### config.mk
export PLATFORM = asap7
export DESIGN_NAME = id_ex_stage
export DESIGN_NICKNAME = d
export VERILOG_FILES = /design/src/rtl/id_ex_stage.sv
export SDC_FILE = /design/constraint.sdc
export NUM_CORES = 1
export LEC_CHECK = 0
export BUFFER_PORTS_ARGS = -buffer_cell BUFx4_ASAP7_75t_R
export CORE_MARGIN = 1
export CORE_UTILIZATION = 45
export CORNER = TC
export CTS_CLUSTER_DIAMETER = 25
export DETAILED_ROUTE_END_ITERATION = 6
export GPL_TIMING_DRIVEN = 0
export PLACE_DENSITY = 0.78
export SLEW_MARGIN = 0
export SYNTH_ARGS = -nofsm -noshare
export SYNTH_HDL_FRONTEND = slang
export SYNTH_SLANG_ARGS = --single-unit
### constraint.sdc
# times in ps, capacitances in fF
create_clock -name clk -period 220 [get_ports clk]
set_input_delay 11 -clock clk [delete_from_list [all_inputs] [get_ports clk]]
set_output_delay 11 -clock clk [all_outputs]
set_load 0.5 [all_outputs]
### src/rtl/id_ex_stage.sv
// ID/EX pipeline register with EX/MEM and MEM/WB operand forwarding and load-use stall detection.
// Feeds the ALU operands and control directly from the forwarded, latched fields.
module id_ex_stage #(
  parameter int unsigned DATA_W     = 16,
  parameter int unsigned REG_ADDR_W = 3
) (
  input  logic                  clk,
  input  logic                  rst,
  input  logic                  id_valid,
  input  logic [REG_ADDR_W-1:0] id_rs,
  input  logic [REG_ADDR_W-1:0] id_rt,
  input  logic [REG_ADDR_W-1:0] id_rd,
  input  logic                  id_uses_rs,
  input  logic                  id_uses_rt,
  input  logic [DATA_W-1:0]     id_rs_data,
  input  logic [DATA_W-1:0]     id_rt_data,
  input  logic [DATA_W-1:0]     id_imm,
  input  logic                  id_alu_src,
  input  logic [3:0]            id_alu_control,
  input  logic                  id_reg_write,
  input  logic                  id_mem_read,
  input  logic                  id_mem_write,
  input  logic                  id_branch,
  input  logic                  freeze,
  input  logic                  flush,
  input  logic                  ex_mem_reg_write,
  input  logic [REG_ADDR_W-1:0] ex_mem_rd,
  input  logic [DATA_W-1:0]     ex_mem_alu_out,
  input  logic                  mem_wb_reg_write,
  input  logic [REG_ADDR_W-1:0] mem_wb_rd,
  input  logic [DATA_W-1:0]     mem_wb_wdata,
  output logic [DATA_W-1:0]     alu_a,
  output logic [DATA_W-1:0]     alu_b,
  output logic [3:0]            alu_control,
  output logic                  ex_valid,
  output logic                  ex_reg_write,
  output logic                  ex_mem_read,
  output logic                  ex_mem_write,
  output logic                  ex_branch,
  output logic [REG_ADDR_W-1:0] ex_rd,
  output logic [DATA_W-1:0]     ex_store_data,
  output logic                  stall_id
);

  logic                  r_valid, r_reg_write, r_mem_read, r_mem_write, r_branch, r_alu_src;
  logic [3:0]            r_alu_control;
  logic [REG_ADDR_W-1:0] r_rs, r_rt, r_rd;
  logic [DATA_W-1:0]     r_rs_data, r_rt_data, r_imm;

  logic                  w_stall;
  logic                  w_bubble;
  logic [DATA_W-1:0]     w_fwd_rs, w_fwd_rt;

  // Load-use: the load's data is not available until it reaches MEM/WB.
  always_comb begin
    w_stall = ~flush & r_valid & r_mem_read & id_valid & (r_rd != '0) &
              ((id_uses_rs & (r_rd == id_rs)) | (id_uses_rt & (r_rd == id_rt)));
  end

  // Freeze outranks a stall bubble, but not reset or flush.
  assign w_bubble = rst | flush | (~freeze & w_stall);

  always_ff @(posedge clk) begin
    if (w_bubble) begin
      r_valid       <= 1'b0;
      r_reg_write   <= 1'b0;
      r_mem_read    <= 1'b0;
      r_mem_write   <= 1'b0;
      r_branch      <= 1'b0;
      r_alu_src     <= 1'b0;
      r_alu_control <= '0;
      r_rs          <= '0;
      r_rt          <= '0;
      r_rd          <= '0;
      r_rs_data     <= '0;
      r_rt_data     <= '0;
      r_imm         <= '0;
    end else if (!freeze) begin
      r_valid       <= id_valid;
      r_reg_write   <= id_valid & id_reg_write;
      r_mem_read    <= id_valid & id_mem_read;
      r_mem_write   <= id_valid & id_mem_write;
      r_branch      <= id_valid & id_branch;
      r_alu_src     <= id_valid & id_alu_src;
      r_alu_control <= id_valid ? id_alu_control : 4'b0000;
      r_rs          <= id_rs;
      r_rt          <= id_rt;
      r_rd          <= id_rd;
      r_rs_data     <= id_rs_data;
      r_rt_data     <= id_rt_data;
      r_imm         <= id_imm;
    end
  end

  // Youngest producer wins; register 0 always reads as zero.
  always_comb begin
    w_fwd_rs = r_rs_data;
    if (r_rs == '0)                                   w_fwd_rs = '0;
    else if (ex_mem_reg_write && (ex_mem_rd == r_rs)) w_fwd_rs = ex_mem_alu_out;
    else if (mem_wb_reg_write && (mem_wb_rd == r_rs)) w_fwd_rs = mem_wb_wdata;
  end

  always_comb begin
    w_fwd_rt = r_rt_data;
    if (r_rt == '0)                                   w_fwd_rt = '0;
    else if (ex_mem_reg_write && (ex_mem_rd == r_rt)) w_fwd_rt = ex_mem_alu_out;
    else if (mem_wb_reg_write && (mem_wb_rd == r_rt)) w_fwd_rt = mem_wb_wdata;
  end

  assign alu_a         = w_fwd_rs;
  assign alu_b         = r_alu_src ? r_imm : w_fwd_rt;
  assign ex_store_data = w_fwd_rt;
  assign alu_control   = r_alu_control;
  assign ex_valid      = r_valid;
  assign ex_reg_write  = r_reg_write;
  assign ex_mem_read   = r_mem_read;
  assign ex_mem_write  = r_mem_write;
  assign ex_branch     = r_branch;
  assign ex_rd         = r_rd;
  assign stall_id      = w_stall;

endmodule

==> results.json, run 1 <==
{
  "worstMarginPinSlew_ps": 78.87,
  "critical_path_class": "reg2out",
  "num_antenna_cells": 0,
  "seqPwrFrac": 0.390,
  "setup_viol_count_final": 116,
  "gp_congestion": 0.5941,
  "required_ps": 209,
  "regToRegSetupSlack_ps": -61,
  "die_w_um": 13.02,
  "tritoncts": "built",
  "violations": "negative setup slack",
  "port_buffers": 173,
  "switching_share": 0.2420,
  "path_max_fanout": 8,
  "setup_tns_ps": -9539,
  "clk_path_buf_depth": 2,
  "drive_gt1_frac": 0.6000,
  "die_area_um2": 169.5,
  "wl_per_cell_um": 2.234,
  "syn_area_per_cell_um2": 0.1256,
  "arrival_ps": 341,
  "p_per_area_nw_per_um2": 10340,
  "grt_max_degree": 12,
  "synth.top_cells.by_count": "AO32x1, INVx1, DFFHQNx1",
  "vias": 6166,
  "setup_slack_ps": -132.4,
  "irDropWorstVdd_mv": 6.626,
  "grt_pass1_vias": 6038,
  "maxSlewViolCount": 0,
  "core_um2": 118.4,
  "slowest_delay_ps": 71,
  "fillerInstances": 540,
  "syn-num-nets": 548,
  "post_dp_cell_area_um2": 74.94,
  "p_sw_uw": 233.7,
  "synth_cell_types": 24,
  "relSlewSlack": 0.7535,
  "hold_violations": 0,
  "htreeDepth": 3,
  "synth-seq-cells": 67,
  "fin_crit_sh": 1.602,
  "cp-start-kind": "flip-flop",
  "layout_min_cycle_time_ps": 352.4,
  "yosys.cell_count.top_type": "AO32x1",
  "maxCapViolations": 0,
  "clock_latency_ps": 63,
  "grt_setup_unrepaired": "yes",
  "cp_cell_sequence": "XNOR2x2 > OR4x2 > BUFx6f > OR2x2 > AO32x1 > BUFx4f",
  "grt_use_total": 0.1365,
  "io_pins": 174,
  "p_int_uw": 731.7,
  "wirelength_um": 1944,
  "cp_slowest_cell": "DFFHQNx1",
  "vias_per_cell": 7.087,
  "ant_nets": 0,
  "status": "complete, but fails checks",
  "clkSinkCount": 67,
  "multi_input_area_um2": 28.88,
  "cts-root-buf": "BUFx4",
  "remaining_drc_errors": 0,
  "die_h_um": 13.02,
  "synth_top_area_share": 0.3576,
  "dr.pass1.iters": 4,
  "p_leak_uw": 0.1065,
  "syn_area_um2": 54.63,
  "fin_area_um2": 93.34,
  "regArea_um2": 19.55,
  "nets": 899,
  "cp-end-kind": "output pin",
  "ys_warn_count": 1,
  "start_util": 0.4614,
  "p_comb_frac": 0.262,
  "ys.flop_type": "DFFHQNx1",
  "area_delta_synth_final_pct": 70.86,
  "p_clk_frac": 0.348,
  "synth_cells": 435,
  "rows": 40,
  "yosysSeqAreaShare": 0.3576,
  "drtIter0Drc": 115,
  "grt_overflow_total": 0,
  "skew_ps": 3.765,
  "clk_pin_slew_ps": 23,
  "min_path_type": "in2reg",
  "synthTopCellsByArea": "DFFHQNx1, AO32x1, OA21x2, INVx1, AND3x1",
  "clock.fmax_mhz": 2838,
  "async_reset_ff_frac": 0,
  "hpwl_um": 1379,
  "cts_buffers": 9,
  "grt_pass1_wl_um": 2936,
  "yosys.area.top_type": "DFFHQNx1"
}
## placed cells by master, fill, tap and decap left out, drive strengths merged, types with 2 or more instances in the layout
master / instances
BUF: 392
AO32: 83
INV: 75
DFFHQN: 67
AND3: 34
OA21: 32
XNOR2: 18
OR2: 17
AO21: 17
AND5: 16
AO221: 16
XOR2: 7
OR4: 6
AND2: 3
NOR2: 2
OR3: 2
## power groups by stage
stage	sequential [uW]	combinational [uW]	clock (uW)
floorplan	392	104	0
global placement	392	192	0
detailed placement	392	194	0
CTS	377	248	334
global route	377	261	347
finish	377	253	336
## per-layer routing
| metal | track usage | routed length (um) | part of all wire |
|---|---|---|---|
| M2 | 0.2738 | 599 | 0.31 |
| M3 | 0.2861 | 949 | 0.49 |
| M4 | 0.04116 | 254 | 0.13 |
| M5 | 0.06500 | 140 | 0.072 |
| M6 | 0 | 0 | 0 |
| M7 | 0 | 0 | 0 |
## cells by family after synthesis
group / share of synthesized area
compound gates: 0.3072
buf+inv: 0.1156
simple gates: 0.1454
flops: 0.3576
xor+xnor: 0.07419
## worst max-delay path, delay by kind of cell (launching register included)
kind / cells / cell delay [ps]
AND/OR/NAND/NOR: 2 / 82
flip-flops: 1 / 71
buffers and inverters: 2 / 47
XOR/XNOR: 1 / 41
AO/OA/AOI/OAI: 1 / 33
## layout make-up
type	count	area share
Clock buffer	14	0.02390
Buffer	35	0.03999
Multi-Input combinational cell	256	0.3094
Inverter	74	0.03499
Tap cell	80	0.02499
Timing Repair Buffer	343	0.3565
Clock inverter	1	0.0007810
Sequential cell	67	0.2095
## stage by stage
stage / util / instances / setup slack, ps / total power (uW) / hold WS [ps]
2_1_floorplan: - / 435 / -27.49 / 495.5 / 21.42
6_report: 0.7884 / 870 / -132.4 / 965.5 / 11.88
3_3_place_gp: 0.6330 / 688 / -72.28 / 584.1 / 45.97
4_1_cts: 0.7818 / 865 / -131.1 / 959.6 / 10.12
5_1_grt: 0.7884 / 870 / -142.2 / 985.8 / 8.555
3_5_place_dp: 0.6330 / 688 / -73.81 / 586.0 / 45.97
## flip-flops by register name (all words and copies together) (netlist names)
name          cells
r_rs_data        16
ex_reg_write      1
ex_mem_write      1
alu_control       4
ex_mem_read       1
r_rs              3
r_alu_src         1
r_imm            16
r_rt              3
ex_valid          1
ex_branch         1
r_rt_data        16
ex_rd             3
## timing repair
item / in CTS / in global routing
hold buffers: 136 / 0
setup buffers: 22 / 5
setup endpoints to repair: 116 / 116
gates resized for setup: 117 / 22
cloned: 6 / 3
pin swaps: 73 / 38
hold endpoints to repair: 67 / 0
## final timing paths
check,startpoint,end,cells after the start
worst max-delay path,r_rt[2]$_SDFFE_PP0N_,alu_b[5],6
worst min-delay path,id_imm[14],r_imm[14]$_SDFFE_PP0N_,4
worst max register to register,ex_rd[0]$_SDFFE_PP0N_,r_imm[0]$_SDFFE_PP0N_,7
worst min register to register,r_rt_data[1]$_SDFFE_PP0N_,r_rt_data[1]$_SDFFE_PP0N_,2
Note: power is estimated with default switching activity, not from simulation.
==> run 2: changes to the inputs <==
--- a/config.mk
+++ b/config.mk
@@ -5,11 +5,10 @@
 export SDC_FILE = /design/constraint.sdc
 export NUM_CORES = 1
 export LEC_CHECK = 0
-export BUFFER_PORTS_ARGS = -buffer_cell BUFx4_ASAP7_75t_R
+export BUFFER_PORTS_ARGS = -buffer_cell BUFx2_ASAP7_75t_R
 export CORE_MARGIN = 1
 export CORE_UTILIZATION = 45
 export CORNER = TC
-export CTS_CLUSTER_DIAMETER = 25
 export DETAILED_ROUTE_END_ITERATION = 6
 export GPL_TIMING_DRIVEN = 0
 export PLACE_DENSITY = 0.78
==> run 2 against run 1 <==
The flow still finishes with violations (negative setup slack). Clock power is 10% lower. Die area stayed put. Core utilization is 5.2 points lower. Worst hold slack worse by 11 ps. Wire length is 3.4% lower. Sequential power hardly changed. Non-clock buffer count is 5 lower. Sequential cell count stayed put. Critical path depth is 1 higher. Final cell count is 0.57% lower. Critical endpoint is now alu_b[4]. Largest power group unchanged.
==> results.json, run 2 (synthesized netlist as in run 1, its figures left out) <==
{
  "status": "complete, but fails checks",
  "violations": "negative setup slack",
  "nets": 894,
  "wirelength_um": 1877,
  "tritoncts": "built",
  "slowest_delay_ps": 71,
  "fin_util": 0.7360,
  "clkSinkCount": 67,
  "ant_nets": 0,
  "core_um2": 118.4,
  "clock_latency_ps": 63,
  "port_buffers": 173,
  "fin_area_um2": 87.13,
  "stdcell_count": 865,
  "vias": 6141,
  "die_area_um2": 169.5,
  "vias_per_cell": 7.099,
  "die_w_um": 13.02,
  "final_common_cell": "BUFx2",
  "p_leak_uw": 0.09382,
  "setup_viol_count_final": 116,
  "gp_congestion": 0.6092,
  "num_antenna_cells": 0,
  "min_path_type": "in2reg",
  "dr.pass1.iters": 5,
  "fillerInstances": 577,
  "hold_violations": 0,
  "hpwl_um": 1354,
  "area_delta_synth_final_pct": 59.49,
  "wl_per_cell_um": 2.170,
  "drive_gt1_frac": 0.5975,
  "setup_slack_ps": -130.8,
  "clk_pin_slew_ps": 25,
  "relSlewSlack": 0.7809,
  "grt_max_degree": 12,
  "layout_min_cycle_time_ps": 350.8,
  "grt_setup_unrepaired": "yes",
  "grt_use_total": 0.1297,
  "grt_overflow_total": 0,
  "post_dp_cell_area_um2": 69.90,
  "rows": 40,
  "cp_cell_sequence": "BUFx3 > XOR2x2 > AND4x2 > BUFx6f > AO221x1 > AO32x1 > BUFx3",
  "maxCapViolations": 0,
  "start_util": 0.4614,
  "regToRegSetupSlack_ps": -67,
  "cts_buffers": 9,
  "skew_ps": 3.764,
  "numPlacedInstances": 688,
  "setup_tns_ps": -9864,
  "crit_top_cell": "BUFx3",
  "p_per_area_nw_per_um2": 10320,
  "irDropWorstVdd_mv": 6.871,
  "critical_path_class": "reg2out",
  "grt_pass1_wl_um": 2773,
  "clk_path_buf_depth": 2,
  "remaining_drc_errors": 0,
  "worstMarginPinSlew_ps": 70.11,
  "htreeDepth": 3,
  "clock.fmax_mhz": 2851,
  "drtIter0Drc": 162,
  "io_pins": 174,
  "path_max_fanout": 5,
  "grt_pass1_vias": 5872,
  "cp_slowest_cell": "DFFHQNx1",
  "cp-start-kind": "flip-flop",
  "maxSlewViolCount": 0,
  "required_ps": 209,
  "top_regs": "r_imm x16, r_rs_data x16, r_rt_data x16",
  "cts-root-buf": "BUFx4",
  "layout_common_cells": "BUFx2, AO32x1, INVx1, DFFHQNx1, BUFx3",
  "die_h_um": 13.02,
  "cp-end-kind": "output pin",
  "arrival_ps": 340,
  "fin_crit_sh": 1.594
}
run 2: cell count changes in the layout (fill, tap and decap cells not counted), sizes merged:
cell	previous run	this run
BUF	392	386
INV	75	76
run 2: layer usage:
metal | track usage | wire length (um) | vias up | share of wire
M1 | - | - | 2330 | -
M3 | 0.2678 | 913 | 583 | 0.49
M6 | 0 | 0 | 0 | 0
M2 | 0.2704 | 577 | 3098 | 0.31
M7 | 0 | 0 | - | 0
M4 | 0.03470 | 255 | 130 | 0.14
M5 | 0.06055 | 131 | 0 | 0.070
run 2: timing repair:
item | in CTS | in global routing
gates cloned | 4 | 4
hold endpoints to repair | 67 | 0
resized for setup | 79 | 21
pin swaps | 38 | 45
hold buffers | 137 | 0
setup buffers | 16 | 6
endpoints found under the setup margin | 116 | 116
run 2: path summary, 6_finish.rpt:
kind | start | to | depth (start not counted)
setup reg to reg | ex_rd[2]$_SDFFE_PP0N_ | r_imm[14]$_SDFFE_PP0N_ | 8
hold / removal | id_imm[11] | r_imm[11]$_SDFFE_PP0N_ | 4
hold reg to reg | r_imm[0]$_SDFFE_PP0N_ | r_imm[0]$_SDFFE_PP0N_ | 2
setup / recovery | r_rt[2]$_SDFFE_PP0N_ | alu_b[4] | 7
run 2: through the flow:
step           hold slack (ps)  power [uW]  setup WS (ps)
6_report                 1.278       898.9         -130.8
5_1_grt                 0.5926       917.8         -136.9
4_1_cts                  1.934       892.7         -128.1
3_5_place_dp             38.45       560.0         -64.68
3_3_place_gp             38.16       558.0         -64.68
2_1_floorplan            21.42       495.5         -27.49
run 2: cell type report:
cell class	count	area, um2	area share
tap	80	2.333	0.02677
clock inverter	2	0.1458	0.001673
buffer	35	3.485	0.03999
multi-input combinational	256	28.82	0.3308
timing repair buffer	338	27.66	0.3174
inverter	74	3.251	0.03732
sequential	67	19.55	0.2244
clock buffer	13	1.881	0.02159
run 2: worst max-delay path, delay by kind of cell (launching register included):
kind	cells	cell delay [ps]
buf+inv	3	72
compound gates	2	54
flops	1	71
simple gates	1	46
xor+xnor	1	32
run 2: where the power goes:
part | leakage (uW) | switching (uW) | total, uW | internal, uW
clock network | 0.00269 | 134 | 302 | 168
registers | 0.0149 | 4.97 | 377 | 372
logic | 0.0762 | 90.3 | 220 | 130
==> run 3: changes to the inputs <==
--- a/config.mk
+++ b/config.mk
@@ -6,12 +6,13 @@
 export NUM_CORES = 1
 export LEC_CHECK = 0
 export BUFFER_PORTS_ARGS = -buffer_cell BUFx2_ASAP7_75t_R
+export CORE_ASPECT_RATIO = 0.6
 export CORE_MARGIN = 1
-export CORE_UTILIZATION = 45
+export CORE_UTILIZATION = 50
 export CORNER = TC
 export DETAILED_ROUTE_END_ITERATION = 6
 export GPL_TIMING_DRIVEN = 0
-export PLACE_DENSITY = 0.78
+export PLACE_DENSITY = 0.82
 export SLEW_MARGIN = 0
 export SYNTH_ARGS = -nofsm -noshare
 export SYNTH_HDL_FRONTEND = slang
==> constraint.sdc (replaced) <==
# times in ps, capacitances in fF
create_clock -name clk -period 340 [get_ports clk]
set_input_delay 17 -clock clk [delete_from_list [all_inputs] [get_ports clk]]
set_output_delay 17 -clock clk [all_outputs]
set_load 0.5 [all_outputs]
==> run 3 against run 2 <==
The flow still finishes with violations (negative setup slack). Die area is 7.7% lower. Global-route usage rose by 1.4 points. Worst hold slack improved by 5.7 ps. Sequential power shrank 35%. Non-clock buffer count down 13. Critical endpoint is now alu_b[10]. Largest cell class is now multi-input gates.
==> results.json, run 3 (synthesized netlist as in run 1, its figures left out) <==
{
  "layout_min_cycle_time_ps": 356.6,
  "p_sw_uw": 162.5,
  "area_delta_synth_final_pct": 54.47,
  "maxSlewViolCount": 0,
  "num_antenna_cells": 0,
  "min_path_type": "in2reg",
  "grt_max_degree": 17,
  "io_pins": 174,
  "vias": 6243,
  "pre_cts_ws_ps": 40.69,
  "grt_pass1_vias": 5803,
  "wirelength_um": 1902,
  "hp-start": "rst",
  "drtIter0Drc": 236,
  "critical_path_class": "reg2out",
  "skew_ps": 4.148,
  "rows": 29,
  "required_ps": 323,
  "hpwl_um": 1380,
  "nets": 881,
  "die_h_um": 10.10,
  "clock.fmax_mhz": 2805,
  "die_w_um": 15.49,
  "setup_viol_count_final": 42,
  "irDropWorstVdd_mv": 2.452,
  "gp_congestion": 0.6606,
  "hold_violations": 0,
  "clock_latency_ps": 64,
  "wl_per_cell_um": 2.289,
  "maxCapViolations": 0,
  "seqPwrFrac": 0.408,
  "relSlewSlack": 0.7672,
  "clk_path_buf_depth": 2,
  "fin_crit_sh": 1.049,
  "path_max_fanout": 10,
  "fin_util": 0.8016,
  "start_util": 0.5189,
  "core_um2": 105.3,
  "cp-start-kind": "flip-flop",
  "worstMarginPinSlew_ps": 74.49,
  "cp_slowest_cell": "DFFHQNx2",
  "hold_depth": 4,
  "layout_common_cells": "BUFx2, AO32x1, INVx1, DFFHQNx1, BUFx3",
  "final_common_cell": "BUFx2",
  "startpoint": "r_rt[1]$_SDFFE_PP0N_",
  "cp-end-kind": "output pin",
  "p_per_area_nw_per_um2": 7092,
  "clkSinkCount": 67,
  "grt_pass1_wl_um": 2850,
  "cp_cell_sequence": "XNOR2x2 > OR4x2 > BUFx6f > OR2x2 > AO32x1 > BUFx3",
  "port_buffers": 173,
  "cts-root-buf": "BUFx4",
  "switching_share": 0.2715,
  "dr.pass1.iters": 4,
  "grt_setup_unrepaired": "yes",
  "remaining_drc_errors": 0,
  "die_area_um2": 156.4,
  "vias_per_cell": 7.513,
  "p_clk_frac": 0.345,
  "holdPathEnd": "ex_valid$_SDFFE_PP0N_",
  "setup_slack_ps": -16.56,
  "p_leak_uw": 0.08446,
  "clk_pin_slew_ps": 25,
  "htreeDepth": 3,
  "p_comb_frac": 0.247,
  "ant_nets": 0,
  "top_regs": "r_imm x16, r_rs_data x16, r_rt_data x16",
  "arrival_ps": 340,
  "tritoncts": "built",
  "drive_gt1_frac": 0.5977,
  "slowest_delay_ps": 75,
  "grt_use_total": 0.1441,
  "rr_worst_depth": 6,
  "p_int_uw": 435.9,
  "r2r-end": "alu_control[1]$_SDFFE_PP0N_",
  "worst-path-buf-inv": 2,
  "crit_family": "simple AND/OR/NAND/NOR gates",
  "cts_buffers": 9,
  "grt_overflow_total": 0,
  "r2r-start": "ex_rd[0]$_SDFFE_PP0N_",
  "violations": "negative setup slack",
  "status": "complete, but fails checks",
  "regToRegSetupSlack_ps": 53
}
run 3: changes by cell type in the layout (fill, tap and decap cells not counted), sizes merged:
cell	change
BUF	-14
INV	+2
run 3: layout make-up:
cell class	instances	area [um2]
multi-input combinational	256	29.66
timing repair buffer	324	24.79
fill	479	20.89
sequential	67	19.55
buffer	36	3.266
inverter	74	3.237
clock buffer	12	1.764
tap	58	1.691
clock inverter	4	0.4374
run 3: metal layers:
metal,wire length (um),share of wire,GRT usage
M2,628,0.33,0.3208
M3,830,0.44,0.2713
M4,345,0.18,0.06693
M5,98,0.052,0.04545
M6,0,0,0
M7,0,0,0
run 3: worst register-to-register path, delay by kind of cell (launching register included):
family                    cells  stage delay, ps
AOI/OAI and AO/OA             2              75
DFF                           1              71
buffers and inverters         2              57
xor gates and xnor gates      1              43
and+or+nand+nor               1              37
run 3: per-stage QoR:
step / total power, uW / setup TNS (ps) / hold slack [ps] / cells / cell area (um2)
after floorplan: 320.3 / 0 / 27.42 / 435 / 54.63
after global placement: 361.4 / 0 / 43.95 / 666 / 68.93
after detailed placement: 362.9 / 0 / 44.31 / 666 / 68.93
after CTS: 589.8 / -213.0 / 4.535 / 827 / 82.81
after global routing: 609.7 / -650.0 / 5.433 / 831 / 84.39
final: 598.5 / -321.8 / 6.947 / 831 / 84.39
run 3: how the worst max path moves through the flow:
stage,to,cells past startpoint
after detailed placement,alu_b[10],6
after CTS,alu_b[10],6
after global placement,alu_b[10],6
final,alu_b[10],6
after global routing,alu_b[12],6
after floorplan,alu_b[10],5
run 3: what timing repair did:
action,in CTS,in global routing
endpoints found under the setup margin,37,49
endpoints found under the hold margin,67,0
gates resized for setup,45,27
setup buffers,9,4
hold buffers,135,0
pin swaps,28,16
gates cloned,2,1
run 3: power groups by stage:
stage / combinational (uW) / clock [uW] / sequential (uW)
after floorplan: 66.9 / 0 / 253
after global placement: 108 / 0 / 254
after global routing: 153 / 212 / 244
after detailed placement: 109 / 0 / 254
final: 148 / 206 / 244
after CTS: 140 / 205 / 244
